### src/rtl/z80fi_insn_capture_if.sv
// z80fi_insn_capture_if: core fetch/retire inputs and the z80fi record outputs
// of the instruction capture block, grouped into one bundle.
// master = core / stimulus side, slave = the capture block.
// Optional macro Z80FI_INSN_ORDER_EN adds the z80fi_order retirement number.
interface z80fi_insn_capture_if #(
    parameter int MAX_LEN = 4,
    parameter int REGS_W  = 80
);
    // core side
    logic                   fetch_valid;
    logic                   fetch_start;
    logic [7:0]             fetch_byte;
    logic                   insn_done;
    logic [REGS_W-1:0]      core_regs;

    // record side
    logic                   z80fi_valid;
    logic [8*MAX_LEN-1:0]   z80fi_insn;
    logic [2:0]             z80fi_insn_len;
    logic [REGS_W-1:0]      z80fi_regs_in;
    logic [REGS_W-1:0]      z80fi_regs_out;
    logic                   z80fi_err;
`ifdef Z80FI_INSN_ORDER_EN
    logic [63:0]            z80fi_order;
`endif

    modport master (
        output fetch_valid, fetch_start, fetch_byte, insn_done, core_regs,
`ifdef Z80FI_INSN_ORDER_EN
        input  z80fi_order,
`endif
        input  z80fi_valid, z80fi_insn, z80fi_insn_len,
               z80fi_regs_in, z80fi_regs_out, z80fi_err
    );

    modport slave (
        input  fetch_valid, fetch_start, fetch_byte, insn_done, core_regs,
`ifdef Z80FI_INSN_ORDER_EN
        output z80fi_order,
`endif
        output z80fi_valid, z80fi_insn, z80fi_insn_len,
               z80fi_regs_in, z80fi_regs_out, z80fi_err
    );
endinterface

### src/rtl/z80fi_insn_capture.sv
// z80fi_insn_capture: assembles the raw bytes of each instruction the core
// fetches, snapshots the register file at instruction start and retirement,
// and emits one single-cycle z80fi_valid record per retired instruction.
// Optional macro Z80FI_INSN_ORDER_EN adds a 64-bit retirement sequence number.
//
// Structure: a collecting shadow (bytes, length, start registers) fills while
// the instruction is in flight; on insn_done the shadow -- including a byte
// fetched in that same cycle -- is copied into separate output registers, so
// a new instruction may start in the retire cycle without disturbing the
// record being presented.
module z80fi_insn_capture #(
    parameter int MAX_LEN = 4,
    parameter int REGS_W  = 80
) (
    input  logic                 clk,
    input  logic                 reset,
    z80fi_insn_capture_if.slave  cap_if
);

    localparam int         INSN_W  = 8 * MAX_LEN;
    localparam logic [2:0] LEN_MAX = 3'(MAX_LEN);

    typedef enum logic {
        IDLE    = 1'b0,
        COLLECT = 1'b1
    } state_e;

    // ---------------------------------------------------------------
    // State
    // ---------------------------------------------------------------
    state_e                     state_q, state_d;

    // collecting shadow
    logic [MAX_LEN-1:0][7:0]    shadow_q, shadow_d;
    logic [2:0]                 len_q, len_d;
    logic [REGS_W-1:0]          rin_q, rin_d;

    // presented record
    logic                       valid_q, valid_d;
    logic [INSN_W-1:0]          insn_q, insn_d;
    logic [2:0]                 olen_q, olen_d;
    logic [REGS_W-1:0]          oregs_in_q, oregs_in_d;
    logic [REGS_W-1:0]          oregs_out_q, oregs_out_d;
    logic                       err_q, err_d;

`ifdef Z80FI_INSN_ORDER_EN
    logic [63:0]                seq_q, seq_d;      // number for the next retirement
    logic [63:0]                order_q, order_d;  // number of the presented record
`endif

    // ---------------------------------------------------------------
    // Event decode
    // ---------------------------------------------------------------
    logic                       start;    // first byte of a new instruction
    logic                       append;   // continuation byte while collecting
    logic                       ovf;      // continuation byte with shadow full
    logic                       retire;   // current instruction retires
    logic [MAX_LEN-1:0][7:0]    merged;   // shadow including this cycle's byte
    logic [2:0]                 merged_len;

    assign start  = cap_if.fetch_valid & cap_if.fetch_start;
    assign append = (state_q == COLLECT) & cap_if.fetch_valid & ~cap_if.fetch_start;
    assign ovf    = append & (len_q == LEN_MAX);
    assign retire = (state_q == COLLECT) & cap_if.insn_done;

    // Fold a same-cycle continuation byte into the shadow view so that both
    // the retiring record and the ongoing collection see it.
    always_comb begin
        merged     = shadow_q;
        merged_len = len_q;
        if (append && !ovf) begin
            for (int k = 0; k < MAX_LEN; k++) begin
                if (len_q == 3'(k)) begin
                    merged[k] = cap_if.fetch_byte;
                end
            end
            merged_len = len_q + 3'd1;
        end
    end

    // FSM state register
    always_ff @(posedge clk or posedge reset) begin
        if (reset) begin
            state_q <= IDLE;
        end else begin
            state_q <= state_d;
        end
    end

    // Next state, shadow update, record capture and error detection.
    always_comb begin
        state_d     = state_q;
        shadow_d    = merged;
        len_d       = merged_len;
        rin_d       = rin_q;
        valid_d     = 1'b0;
        insn_d      = insn_q;
        olen_d      = olen_q;
        oregs_in_d  = oregs_in_q;
        oregs_out_d = oregs_out_q;
        err_d       = err_q;
`ifdef Z80FI_INSN_ORDER_EN
        seq_d       = seq_q;
        order_d     = order_q;
`endif

        // Protocol errors are sticky until reset.
        if (state_q == IDLE) begin
            // orphan continuation byte, or a retire with nothing in flight
            if ((cap_if.fetch_valid && !cap_if.fetch_start) || cap_if.insn_done) begin
                err_d = 1'b1;
            end
        end else begin
            // overflow, or a new start while the previous one never retired
            if (ovf || (start && !cap_if.insn_done)) begin
                err_d = 1'b1;
            end
        end

        // Retirement: present the shadow next cycle, registers sampled now.
        if (retire) begin
            valid_d     = 1'b1;
            insn_d      = merged;
            olen_d      = merged_len;
            oregs_in_d  = rin_q;
            oregs_out_d = cap_if.core_regs;
            state_d     = IDLE;
`ifdef Z80FI_INSN_ORDER_EN
            order_d     = seq_q;
            seq_d       = seq_q + 64'd1;
`endif
        end

        // A start byte always begins a fresh capture. In COLLECT without a
        // retire this silently discards the unretired instruction.
        if (start) begin
            shadow_d    = '0;
            shadow_d[0] = cap_if.fetch_byte;
            len_d       = 3'd1;
            rin_d       = cap_if.core_regs;
            state_d     = COLLECT;
        end
    end

    // Shadow and output record registers.
    always_ff @(posedge clk or posedge reset) begin
        if (reset) begin
            shadow_q    <= '0;
            len_q       <= '0;
            rin_q       <= '0;
            valid_q     <= 1'b0;
            insn_q      <= '0;
            olen_q      <= '0;
            oregs_in_q  <= '0;
            oregs_out_q <= '0;
            err_q       <= 1'b0;
        end else begin
            shadow_q    <= shadow_d;
            len_q       <= len_d;
            rin_q       <= rin_d;
            valid_q     <= valid_d;
            insn_q      <= insn_d;
            olen_q      <= olen_d;
            oregs_in_q  <= oregs_in_d;
            oregs_out_q <= oregs_out_d;
            err_q       <= err_d;
        end
    end

`ifdef Z80FI_INSN_ORDER_EN
    // Retirement sequence counter; discarded instructions never advance it.
    always_ff @(posedge clk or posedge reset) begin
        if (reset) begin
            seq_q   <= '0;
            order_q <= '0;
        end else begin
            seq_q   <= seq_d;
            order_q <= order_d;
        end
    end

    assign cap_if.z80fi_order = order_q;
`endif

    assign cap_if.z80fi_valid    = valid_q;
    assign cap_if.z80fi_insn     = insn_q;
    assign cap_if.z80fi_insn_len = olen_q;
    assign cap_if.z80fi_regs_in  = oregs_in_q;
    assign cap_if.z80fi_regs_out = oregs_out_q;
    assign cap_if.z80fi_err      = err_q;

endmodule

### src/flat_wrapper.sv
// flat-port wrapper written by rule: the top's interface ports become plain ports
module z80fi_insn_capture_flat 
#(
    parameter int MAX_LEN = 4,
    parameter int REGS_W  = 80
)
  (clk, reset, cap_if_fetch_valid, cap_if_fetch_start, cap_if_fetch_byte, cap_if_insn_done, cap_if_core_regs, cap_if_z80fi_valid, cap_if_z80fi_insn, cap_if_z80fi_insn_len, cap_if_z80fi_regs_in, cap_if_z80fi_regs_out, cap_if_z80fi_err);
  z80fi_insn_capture_if #(.MAX_LEN(MAX_LEN), .REGS_W(REGS_W)) cap_if_i ();
  input  logic clk;
  input  logic reset;
  input wire logic [$bits(cap_if_i.fetch_valid)-1:0] cap_if_fetch_valid;
  input wire logic [$bits(cap_if_i.fetch_start)-1:0] cap_if_fetch_start;
  input wire logic [$bits(cap_if_i.fetch_byte)-1:0] cap_if_fetch_byte;
  input wire logic [$bits(cap_if_i.insn_done)-1:0] cap_if_insn_done;
  input wire logic [$bits(cap_if_i.core_regs)-1:0] cap_if_core_regs;
  output wire logic [$bits(cap_if_i.z80fi_valid)-1:0] cap_if_z80fi_valid;
  output wire logic [$bits(cap_if_i.z80fi_insn)-1:0] cap_if_z80fi_insn;
  output wire logic [$bits(cap_if_i.z80fi_insn_len)-1:0] cap_if_z80fi_insn_len;
  output wire logic [$bits(cap_if_i.z80fi_regs_in)-1:0] cap_if_z80fi_regs_in;
  output wire logic [$bits(cap_if_i.z80fi_regs_out)-1:0] cap_if_z80fi_regs_out;
  output wire logic [$bits(cap_if_i.z80fi_err)-1:0] cap_if_z80fi_err;
  assign cap_if_i.fetch_valid = cap_if_fetch_valid;
  assign cap_if_i.fetch_start = cap_if_fetch_start;
  assign cap_if_i.fetch_byte = cap_if_fetch_byte;
  assign cap_if_i.insn_done = cap_if_insn_done;
  assign cap_if_i.core_regs = cap_if_core_regs;
  assign cap_if_z80fi_valid = cap_if_i.z80fi_valid;
  assign cap_if_z80fi_insn = cap_if_i.z80fi_insn;
  assign cap_if_z80fi_insn_len = cap_if_i.z80fi_insn_len;
  assign cap_if_z80fi_regs_in = cap_if_i.z80fi_regs_in;
  assign cap_if_z80fi_regs_out = cap_if_i.z80fi_regs_out;
  assign cap_if_z80fi_err = cap_if_i.z80fi_err;
  z80fi_insn_capture #(.MAX_LEN(MAX_LEN), .REGS_W(REGS_W)) u_core (.clk(clk), .reset(reset), .cap_if(cap_if_i));
endmodule
### config.mk
export PLATFORM = asap7
export DESIGN_NAME = z80fi_insn_capture_flat
export DESIGN_NICKNAME = d
export VERILOG_FILES = /design/src/rtl/z80fi_insn_capture_if.sv /design/src/rtl/z80fi_insn_capture.sv /design/src/flat_wrapper.sv
export SDC_FILE = /design/constraint.sdc
export NUM_CORES = 1
export LEC_CHECK = 0
export BUFFER_PORTS_ARGS = -buffer_cell BUFx2_ASAP7_75t_R
export CORE_ASPECT_RATIO = 0.6
export CORE_MARGIN = 0.75
export CORE_UTILIZATION = 30
export CORNER = BC
export DETAILED_ROUTE_END_ITERATION = 12
export PLACE_DENSITY_LB_ADDON = 0.3
export SYNTH_ARGS = -nofsm -noshare
export SYNTH_HDL_FRONTEND = slang
export SYNTH_SLANG_ARGS = --single-unit
### constraint.sdc
# times in ps, capacitances in fF
create_clock -name clk -period 760 [get_ports clk]
set_clock_uncertainty 15 [all_clocks]
set_input_delay 114 -clock clk [delete_from_list [all_inputs] [get_ports clk]]
set_output_delay 114 -clock clk [all_outputs]
set_load 2 [all_outputs]
# [Word-level counts from Yosys, hierarchy flattened]
# Cells that the tools add are included.
[totals] register_bits=313 inputBits=93 out_inout_bits=197 word_cells=51
[op_classes] add_sub_neg=1 n_eq_ne=5 n_mux=14 bitwise_logic=6 n_reduce_logical=12
[ops] cell="$mux 32" n=2
[ops] cell="$mux 8" n=4
[ops] cell="$eq 3x2->1 const B" n=2
[ops] cell="$mux 1" n=6
[ops] cell="$mux 3" n=2
[ops] cell="$and 1x1->1" n=5
[ops] cell="$reduce_bool 2->1" n=2
[ops] cell="$add 3x1->3 const B" n=1
[ops] cell="$eq 3x1->1 const B" n=1
[ops] cell="$eq 3x3->1 const B" n=1
[ops] cell="$logic_and 1x1->1" n=3
[ops] cell="$logic_not 1->1" n=3
[ops] cell="$logic_not 3->1" n=1
[ops] cell="$logic_or 1x1->1" n=2
[ops] cell="$ne 2x2->1 const B" n=1
[ops] cell="$reduce_and 2->1" n=1
[ops] cell="$not 1->1" n=1

# [Longest topological paths before layout]
# Gate-level depths: netlist (run 1).
[depth] ltp_word=7 depth_mapped=7 mapped_depth_nobuf=5

# [Least setup slack after synthesis (run 1)]
# Ideal clock, no wire load.
[synth_timing] kind="input-to-reg" start="in cap_if_fetch_start" end="reg u_core.shadow_q[24] in the netlist's numbering" setup_time_ps=14.7 t_arrival_ps=240.4 required_time_ps=730.3 setup_slack_ps=489.9 stages=6 path_cell_list="BUFx3 INVx1 AND5x1 BUFx3 AND2x2 OA21x2"
[synth_rtl] element="start, declared" line="flat_wrapper.sv:12" rtl="input wire logic [$bits(cap_if_i.fetch_start)-1:0] cap_if_fetch_start;"
[synth_rtl] element="end signal, assigned" line="z80fi_insn_capture.sv:158" rtl="shadow_q <= shadow_d;"
[synth_rtl] element="end, declared" line="z80fi_insn_capture.sv:34" rtl="logic [MAX_LEN-1:0][7:0] shadow_q, shadow_d;"

# [Worst setup path in the final report (run 1)]
[layout_timing] start="in cap_if_insn_done" end="reg u_core.insn_q[22], in the netlist u_core.cap_if.z80fi_insn[22]"
[layout_between] elab_chain_cells=1
[layout_rtl] element="start, declared" line="flat_wrapper.sv:14" rtl="input wire logic [$bits(cap_if_i.insn_done)-1:0] cap_if_insn_done;"
[layout_rtl] element="$and 1x1->1" line="z80fi_insn_capture.sv:64" rtl="assign retire = (state_q == COLLECT) & cap_if.insn_done;"
[layout_rtl] element="end signal, assigned" line="z80fi_insn_capture.sv:162" rtl="insn_q <= insn_d;"
[layout_rtl] element="end, declared" line="z80fi_insn_capture.sv:40" rtl="logic [INSN_W-1:0] insn_q, insn_d;"
# Every way passes these cells.
# A chain may end at the register's enable or synchronous reset.

==> impl_summary.txt, run 1 <==
----------------------------------------------------
[Critical path]
  Endpoint required time on the critical path ... between 700 and 800 ps
  CP Class ... in -> reg
  CP Capture Type ... register
  Setup slack, reg-to-reg ... roughly 330 ps
  CP top delay family ... buffers and inverters
  Critical Path, Cell by Cell ... BUFx2 -> NAND2x2 -> INVx5 -> BUFx6f -> OA211x2 -> AOI221x1
  Startpoint type of the worst setup path ... primary input
  Worst-path cell with the longest stage delay ... BUFx6f
  Data arrival time of the critical path ... 496 ps
  WP buf/inv ... 3
  Count of cells along the worst register-to-register path ... 6
  Critical register-to-register path startpoint ... u_core.state_q
  Critical R2R Capture ... u_core.cap_if.z80fi_insn[22]
  Highest fanout seen on the critical path ... roughly 130
  Critical Path Max Stage Delay ... roughly 72 ps

[Place]
  Pre-CTS setup slack ... ~350 ps
  HPWL after DPL ... ~3000 microns
  Weighted congestion reported at the end of routability-driven placement ... about 0.53
  Count of input and output buffers ... 289
  Placed cells ... between 1500 and 2000

[Detailed routing]
  Detailed Routing Iterations Pass 1 ... 4
  Routed length per placed instance ... around 2.2 microns
  Post-DRT Antenna Nets ... 0
  Via-per-instance ratio ... approximately 6.7
  Total wire length after detailed routing ... 4550 microns
  DRC violations left ... 0
  Via count ... roughly 14000
  Detailed Route Iter0 Violations ... roughly 340

[Yosys]
  Synth unique cells ... 27
  Number of storage elements in the synthesis netlist ... 313
  Predominant post-synthesis flop cell ... DFFASRHQNx1
  Top-area cell type share of the netlist area ... between 50 and 60%
  Fraction of registers with async set/reset ... between 90% and 100%
  Dominant cell type by area after synthesis ... DFFASRHQNx1
  Leading cell types by total area after synthesis ... DFFASRHQNx1, OA21x2, NAND2x1
  Combined area of all synthesized cells ... 202 sq um
  Average cell area after synthesis ... approximately 0.16 sq um
  Gate count of the mapped netlist ... approximately 1300
  Synthesis warning total ... 1
  Post-synthesis sequential area ratio ... between 50% and 60%

[STA]
  Setup-violating endpoint count in the final report ... 0
  Final period util ... 60.7%
  Measured slew at the worst slew-check pin ... 419 ps
  Setup repair after global routing missed its margin ... false
  Final worst slack ... 298 ps
  Upper clock frequency limit ... approximately 2200 MHz
  Slew Viols, Final ... 54
  Shortest period the worst path allows ... ~460 ps
  Final-layout setup total negative slack ... 0 ps
  Number of endpoints with negative hold slack in the final report ... 0
  Worst hold-check slack ... roughly 29 ps
  Worst slew margin relative to its limit ... -30.9%

[Final layout]
  Area growth from synthesis to final layout ... 20.9%
  Layout cell share with drive strength beyond 1 ... between 30% and 40%
  Filler cell count ... ~3200
  Commonest cells after routing, fill and taps aside ... DFFASRHQNx1, TIEHIx1, BUFx2, OA21x2, INVx1
  Number of inserted diodes ... 0
  Storage cell area ... around 120 sq um
  Area of combinational cells with multiple inputs ... between 60 and 70 sq um
  Final-stage net count ... about 1900
  Final Instance Count excl. Fillers ... just over 2000

[Power]
  Share of total power in sequential cells ... 43.5%
  Combinational group share of total power ... around 28%
  Clk pwr share ... 28.9%
  Total design power ... 0.00169 W
  Switching power total ... just over 0.0005 W
  PD cells ... slightly below 7000 mW/mm^2
  Leakage power figure ... 110 nW
  Switching share of power ... 30.6%
  Max IR drop VDD ... 2.20 mV
  Internal power consumption ... roughly 0.0012 W

[Die]
  Starting density of the core ... ~30%
  Core Footprint ... ~670 sq um
  Die Outline Area ... 756 sq um
  Placement Rows ... 74
  Overall die width ... approximately 35 microns
  Die height ... roughly 22 microns
  Total I/O pin count ... between 200 and 300

[Min path]
  Hold EP ... u_core.cap_if.z80fi_regs_in[19]
  Path category of the worst min-delay check ... reg -> reg
  Hold path depth ... 2
  Hold path start ... u_core.rin_q[19]

[Status]
  Violated checks ... max-slew violations
  Status ... finished, violations left

[Global routing]
  First-pass GRT wire length ... between 6000 and 7000 microns
  Pin count of the biggest net entering global routing ... roughly 130
  Number of global-route vias before repair ... roughly 13000
  Total global routing track utilization ... 7.19%
  Aggregate global routing overflow ... 0

[Run]
  Maxcap violations ... 0

[Clock tree]
  Cell at the root of the clock tree ... BUFx8
  CTS buffer count ... 18
  Clock network latency to the later pin of the worst-skew pair ... between 60 and 70 ps
  H-tree levels ... 1
  Number of clock sinks ... about 310
  Count of instances resized after the clock tree is built ... 0
  Clock-pin slew on the worst setup and hold paths ... 16 ps
  Post-CTS setup buffer count ... 0
  Post-CTS Hold Buffers ... 0
  CTS max path bufs ... 3
  TritonCTS clock tree ... built

----------------------------------------------------
worst reg2reg max path, delay by kind of cell (launching register included):
| kind | cells | stage delay [ps] |
|---|---|---|
| simple gates | 1 | 18 |
| buf+inv | 3 | 257 |
| compound gates | 2 | 66 |
| flops | 1 | 57 |
worst max-delay path by stage:
stage                                start                              end  slack [ps]  cells after the start
after global placement    cap_if_insn_done     u_core.cap_if.z80fi_insn[22]         350                      6
final                     cap_if_insn_done     u_core.cap_if.z80fi_insn[22]         298                      6
after floorplan                      reset          u_core.cap_if.z80fi_err          33                      1
after CTS                 cap_if_insn_done     u_core.cap_if.z80fi_insn[19]         418                      6
after global routing      cap_if_insn_done  u_core.cap_if.z80fi_regs_in[36]         413                      6
after detailed placement  cap_if_insn_done     u_core.cap_if.z80fi_insn[19]         349                      6
layout make-up:
class	instances	area share, %
flip-flops and latches	313	48.6
clock buffers	28	2.89
clock inverters	4	0.251
well taps	186	2.22
repair buffers	298	9.12
tie cells	313	5.61
inverters	230	4.17
multi-input cells	659	27.1
power groups by stage:
stage | sequential (W) | combinational (W) | clock [W]
CTS | 0.000737 | 0.000471 | 0.000500
detailed placement | 0.000749 | 0.000470 | 0
global route | 0.000741 | 0.000493 | 0.000518
global placement | 0.000749 | 0.000467 | 0
floorplan | 0.000759 | 0.000335 | 0
finish | 0.000736 | 0.000467 | 0.000490
state kept, by name, summed over array words and instances, names as in the netlist:
name / count
u_core.cap_if.z80fi_insn_len: 3
u_core.state_q: 1
u_core.cap_if.z80fi_regs_in: 80
u_core.cap_if.z80fi_err: 1
u_core.cap_if.z80fi_insn: 32
u_core.cap_if.z80fi_valid: 1
u_core.cap_if.z80fi_regs_out: 80
u_core.rin_q: 80
u_core.shadow_q: 32
u_core.len_q: 3
cells by family (layout without fill, tap and decap cells):
logic type      count (synthesis)  in the layout  share of synthesized area [%]
buf+inv                       319            560                           8.49
other cells                     1            313                         0.0217
compound gates                419            419                           22.2
simple gates                  238            238                           10.4
flops                         313            313                           58.7
xor+xnor                        2              2                          0.159
per-stage QoR:
| step | area, sq um | util (%) |
|---|---|---|
| 4_1_cts | 244 | 36.5 |
| 2_1_floorplan | 216 | - |
| 3_5_place_dp | 237 | 35.4 |
| 3_3_place_gp | 237 | 35.4 |
| 5_1_grt | 244 | 36.5 |
| 6_report | 244 | 36.5 |
per-layer routing:
layer | GRT usage (%) | wire length [microns]
M6 | 0 | 0
M7 | 0 | 0
M4 | 2.74 | 417
M5 | 1.43 | 187
M3 | 13.8 | 2090
M2 | 17.3 | 1860
Yosys cell counts, types with 7 or more instances:
cell / count
AND2x2: 11
AND3x1: 17
AO21x1: 103
AOI221x1: 25
BUFx2: 68
BUFx3: 17
DFFASRHQNx1: 313
INVx1: 227
NAND2x1: 166
NOR2x1: 19
OA211x2: 33
OA21x2: 249
OA22x2: 7
OR3x1: 16
(Power assumes the default switching activity.)
==> run 2, diff against run 1 <==
clock period = 445 ps   (was 760 ps; I/O delays follow)
==> run 2 against run 1 <==
Against the previous run:
- the flow now finishes without violations
- routed wire length up 4.2%
- clock power increased by 61%
- critical path type is now reg -> reg
- via count is 6.0% higher
- sequential share of layout area shrank 1.3 points
- global-route usage rose by 0.21 points
- core utilization grew 1.0 points
- hold slack lost 23 ps
- final cell count up 4.6%
- die area unchanged
==> impl_summary.txt, run 2 (synthesis results as in run 1) <==
----------------------------------------------------
[Global routing]
  Aggregate global routing overflow ... 0
  First-pass GRT wire length ... just over 7000 microns
  Total global routing track utilization ... about 7.4%
  Pin count of the biggest net entering global routing ... 125
  Number of global-route vias before repair ... around 13000

[Final layout]
  Area growth from synthesis to final layout ... 24.3%
  Core occupancy in the finished layout ... a little under two fifths
  Commonest cells after routing, fill and taps aside ... BUFx2, DFFASRHQNx1, TIEHIx1, OA21x2, INVx1
  Layout cell share with drive strength beyond 1 ... between 30% and 40%
  Filler cell count ... roughly 3200
  Number of inserted diodes ... 0
  Most common cell after layout, fill and taps aside ... BUFx2
  Final-stage net count ... 2022

[Power]
  Leakage power figure ... roughly 110 nW
  PD cells ... 11400 mW/mm^2
  Max IR drop VDD ... around 3.6 mV

[Clock tree]
  H-tree levels ... 1
  Clock network latency to the later pin of the worst-skew pair ... ~67 ps
  Clock-pin slew on the worst setup and hold paths ... ~16 ps
  Post-CTS setup buffer count ... 0
  Number of clock sinks ... roughly 310
  CTS buffer count ... 17
  TritonCTS clock tree ... built
  Cell at the root of the clock tree ... BUFx8
  CTS max path bufs ... 3

[Critical path]
  Worst-path cell with the longest stage delay ... AND5x1
  Critical R2R Capture ... u_core.cap_if.z80fi_insn[31]
  Critical register-to-register path startpoint ... u_core.state_q
  Setup slack, reg-to-reg ... between 100 and 150 ps
  Critical Path, Cell by Cell ... INVx2 -> BUFx6f -> AND5x1 -> NOR3x1 -> AOI221x1
  Data arrival time of the critical path ... between 300 and 400 ps
  Critical Path Max Stage Delay ... approximately 100 ps
  Highest fanout seen on the critical path ... 85
  Count of cells along the worst register-to-register path ... 5
  CP Capture Type ... register
  Endpoint required time on the critical path ... ~480 ps
  CP Class ... reg -> reg
  CP Launch Point ... u_core.state_q
  Startpoint type of the worst setup path ... register

[STA]
  Setup repair after global routing missed its margin ... false
  Final period util ... 69.0%
  Measured slew at the worst slew-check pin ... approximately 190 ps
  Slew Viols, Final ... 0
  Setup-violating endpoint count in the final report ... 0
  Number of endpoints with negative hold slack in the final report ... 0
  Upper clock frequency limit ... 3260 MHz
  Worst slew margin relative to its limit ... roughly 40%
  Final-layout setup total negative slack ... 0 ps
  Shortest period the worst path allows ... just over 300 ps

[Die]
  Starting density of the core ... slightly above 30%
  Core Footprint ... roughly 670 sq um
  Die Outline Area ... 756 sq um
  Overall die width ... 35 microns
  Total I/O pin count ... between 200 and 300
  Placement Rows ... 74
  Die height ... 21.6 microns

[Detailed routing]
  Via-per-instance ratio ... roughly 6.7
  DRC violations left ... 0
  Detailed Routing Iterations Pass 1 ... 3
  Total wire length after detailed routing ... 4740 microns
  Via count ... 14300
  Detailed Route Iter0 Violations ... between 400 and 500
  Post-DRT Antenna Nets ... 0
  Routed length per placed instance ... between 2 and 2.5 microns

[Status]
  Status ... completed

[Min path]
  Path category of the worst min-delay check ... in -> async

[Place]
  Weighted congestion reported at the end of routability-driven placement ... 0.536
  HPWL after DPL ... between 3000 and 4000 microns
  Count of input and output buffers ... around 290

[Run]
  Maxcap violations ... 0

----------------------------------------------------
## run 2: worst max path at each step
stage / endpoint / depth (start not counted)
3_5_place_dp: u_core.cap_if.z80fi_insn[31] / 5
4_1_cts: u_core.cap_if.z80fi_insn[31] / 5
2_1_floorplan: u_core.cap_if.z80fi_err / 1
3_3_place_gp: u_core.cap_if.z80fi_insn[31] / 5
6_report: u_core.cap_if.z80fi_insn[31] / 5
5_1_grt: u_core.cap_if.z80fi_insn[31] / 5
## run 2: cell type report
class | count | area [sq um] | area share [%]
tap | 186 | 5.42 | 2.16
sequential | 313 | 119 | 47.3
multi-input combinational | 659 | 66.3 | 26.4
clock buffer | 24 | 6.37 | 2.54
timing repair buffer | 395 | 30.0 | 11.9
inverter | 230 | 10.2 | 4.08
clock inverter | 5 | 0.437 | 0.174
tie | 313 | 13.7 | 5.45
## run 2: repair_timing
item,CTS,global route
endpoints found under the setup margin,0,0
hold buffers,81,0
hold endpoints to repair,163,0
gates resized for setup,0,0
## run 2: critical path, delay by kind of cell, from the launching register on
family,cells,cell delay (ps)
buf+inv,2,52
compound gates,1,16
simple gates,2,132
flops,1,59
## run 2: layer usage
layer,global-route usage [%],vias to the layer above,wire length [microns]
M6,0,0,0
M4,2.31,232,417
M7,0,-,0
M5,1.39,0,180
M1,-,5087,-
M2,18.5,8194,1990
M3,14.2,809,2150
## run 2: power by group
part	switching (W)	leakage (nW)	internal, W
Clock	0.000378	6.61	0.000408
Sequential	0.0000904	37.9	0.00117
Combinational	0.000416	69.8	0.000399
## run 2: stage by stage
step | std cells | hold slack, ps | cell area (sq um) | setup slack, ps | total power, W
after floorplan | 1604 | 28.5 | 216 | 67.9 | 0.00185
after global placement | 2014 | 30.9 | 238 | 158 | 0.00208
after detailed placement | 2014 | 30.4 | 238 | 151 | 0.00208
after CTS | 2124 | 1.84 | 251 | 144 | 0.00289
after global routing | 2125 | 1.13 | 251 | 127 | 0.00295
final | 2125 | 5.45 | 251 | 138 | 0.00286
==> run 3, diff against run 2 <==
clock period = 260 ps   (was 445 ps; I/O delays follow)
==> run 3 against run 2 <==
Against the previous run:
- final cell count grew 14%
- hold slack lost 1.9 ps
- non-clock buffer count grew 296
- flip-flop and latch count is the same
- register-to-register slack lost 130 ps
- combinational power grew 91%
- maximum frequency grew 24%
- sequential power grew 71%
- die area is the same
- core utilization grew 3.4 points
- clock-buffer cell count is the same
- design area grew 9.0%
- critical path type unchanged
- critical endpoint is now u_core.cap_if.z80fi_regs_out[34]
- largest power group unchanged
==> impl_summary.txt, run 3 (synthesis results as in run 1) <==
----------------------------------------------------
[Clock tree]
  H-tree levels ... 1
  Clock network latency to the later pin of the worst-skew pair ... around 70 ps
  CTS max path bufs ... 3
  Clock-pin slew on the worst setup and hold paths ... between 10 and 15 ps
  Number of clock sinks ... roughly 310
  TritonCTS clock tree ... built
  CTS buffer count ... 18
  Cell at the root of the clock tree ... BUFx8

[Final layout]
  Area growth from synthesis to final layout ... 35.5%
  Number of inserted diodes ... 0
  Final-stage net count ... between 2000 and 2500
  Core occupancy in the finished layout ... between 40 and 50%
  Most common cell after layout, fill and taps aside ... BUFx2
  Final Instance Count excl. Fillers ... roughly 2400
  Commonest cells after routing, fill and taps aside ... BUFx2, DFFASRHQNx1, TIEHIx1, OA21x2, INVx1
  Layout cell share with drive strength beyond 1 ... 46.1%

[STA]
  Measured slew at the worst slew-check pin ... between 100 and 150 ps
  Setup repair after global routing missed its margin ... false
  Setup-violating endpoint count in the final report ... 0
  Worst slew margin relative to its limit ... between 50% and 60%
  Shortest period the worst path allows ... between 200 and 250 ps
  Upper clock frequency limit ... approximately 4000 MHz
  Final period util ... a little over nine tenths
  Final-layout setup total negative slack ... 0 ps
  Number of endpoints with negative hold slack in the final report ... 0
  Slew Viols, Final ... 0
  Worst hold-check slack ... between 3 and 4 ps

[Detailed routing]
  DRC violations left ... 0
  Routed length per placed instance ... roughly 2.1 microns
  Routed length on M4 ... between 400 and 500 microns
  Via count ... between 15000 and 20000
  Total wire length after detailed routing ... between 5000 and 6000 microns
  Post-DRT Antenna Nets ... 0
  Routed length on M2 ... 2050 microns
  Detailed-routed wire length on M3 ... about 2400 microns
  Via-per-instance ratio ... ~6.4
  Detailed Route Iter0 Violations ... between 200 and 300
  Highest routed layer ... M5
  Detailed Routing Iterations Pass 1 ... 4

[Die]
  Overall die width ... between 30 and 40 microns
  Total I/O pin count ... 290
  Die height ... around 22 microns
  Placement Rows ... 74
  Core Footprint ... 669 sq um
  Die Outline Area ... approximately 760 sq um
  Starting density of the core ... between 30% and 40%

[Critical path]
  Critical register-to-register path startpoint ... u_core.state_q
  Endpoint required time on the critical path ... around 300 ps
  CP Launch Point ... u_core.state_q
  CP Class ... reg -> reg
  Startpoint type of the worst setup path ... register
  Highest fanout seen on the critical path ... 89
  CP Capture Type ... register
  Data arrival time of the critical path ... roughly 280 ps

[Global routing]
  Total global routing track utilization ... around 8%
  Number of global-route vias before repair ... between 10000 and 15000
  Pin count of the biggest net entering global routing ... 90
  Aggregate global routing overflow ... 0
  First-pass GRT wire length ... around 8000 microns

[Power]
  Max IR drop VDD ... 5.89 mV
  PD cells ... about 19000 mW/mm^2
  Leakage power figure ... 129 nW
  Total design power ... slightly above 0.005 W

[Status]
  Status ... completed

[Place]
  HPWL after DPL ... between 3000 and 4000 microns
  Count of input and output buffers ... 289
  Weighted congestion reported at the end of routability-driven placement ... ~0.54
  Placed cells ... approximately 2000

[Min path]
  Path category of the worst min-delay check ... in -> reg
  Hold path start ... cap_if_fetch_byte[1]

[Run]
  Maxcap violations ... 0

----------------------------------------------------
run 3: cell types whose count changed in the layout (fill, tap and decap cells not counted), sizes merged:
| cell | delta |
|---|---|
| BUF | +296 |
| CKINVDC | +1 |
run 3: per-stage QoR:
| step | setup slack [ps] | cell area [sq um] |
|---|---|---|
| finish | 12.0 | 274 |
| global route | 6.73 | 274 |
| CTS | 17.7 | 273 |
| detailed placement | 23.3 | 240 |
| global placement | 27.9 | 240 |
| floorplan | 12.7 | 216 |
run 3: worst paths after layout:
path	end	slack, ps	depth (start not counted)
hold / removal	u_core.cap_if.z80fi_insn[1]	4	4
hold reg to reg	u_core.cap_if.z80fi_regs_in[16]	26	2
max in group asynchronous	u_core.cap_if.z80fi_regs_out[6]	136	6
setup reg to reg	u_core.cap_if.z80fi_regs_out[34]	12	5
setup / recovery	u_core.cap_if.z80fi_regs_out[34]	12	5
min in group asynchronous	u_core.shadow_q[10]	11	5
run 3: power breakdown:
group | internal [W] | switching, W | total [W]
logic | 0.000802 | 0.000758 | 0.00156
clock network | 0.000738 | 0.000680 | 0.00142
registers | 0.00200 | 0.000155 | 0.00215
total | 0.00354 | 0.00159 | 0.00513
run 3: per-layer routing:
layer,vias to the layer above,global-route usage (%)
M2,8709,19.6
M6,0,0
M7,-,0
M1,5681,-
M3,866,16.0
M5,0,1.61
M4,227,2.33
run 3: repair_timing:
item                                   4_1_cts  5_1_grt
hold buffers                               354        4
setup endpoints to repair                    0        0
gates resized for setup                      0        0
setup buffers                                0        0
endpoints found under the hold margin      268        4
run 3: cell type report:
class | instances | area, sq um
Multi-Input combinational cell | 659 | 66.3
Sequential cell | 313 | 119
Clock inverter | 6 | 0.846
Tap cell | 186 | 5.42
Tie cell | 313 | 13.7
Clock buffer | 24 | 6.65
Inverter | 230 | 10.2
Fill cell | 3224 | 395
Timing Repair Buffer | 691 | 52.0
run 3: critical path, cell delays in order, from the launching register on:
cell	delay, ps
DFFASRHQNx1	58
INVx2	21
NAND2x2	21
BUFx6f	41
OA21x2	31
BUFx2	13
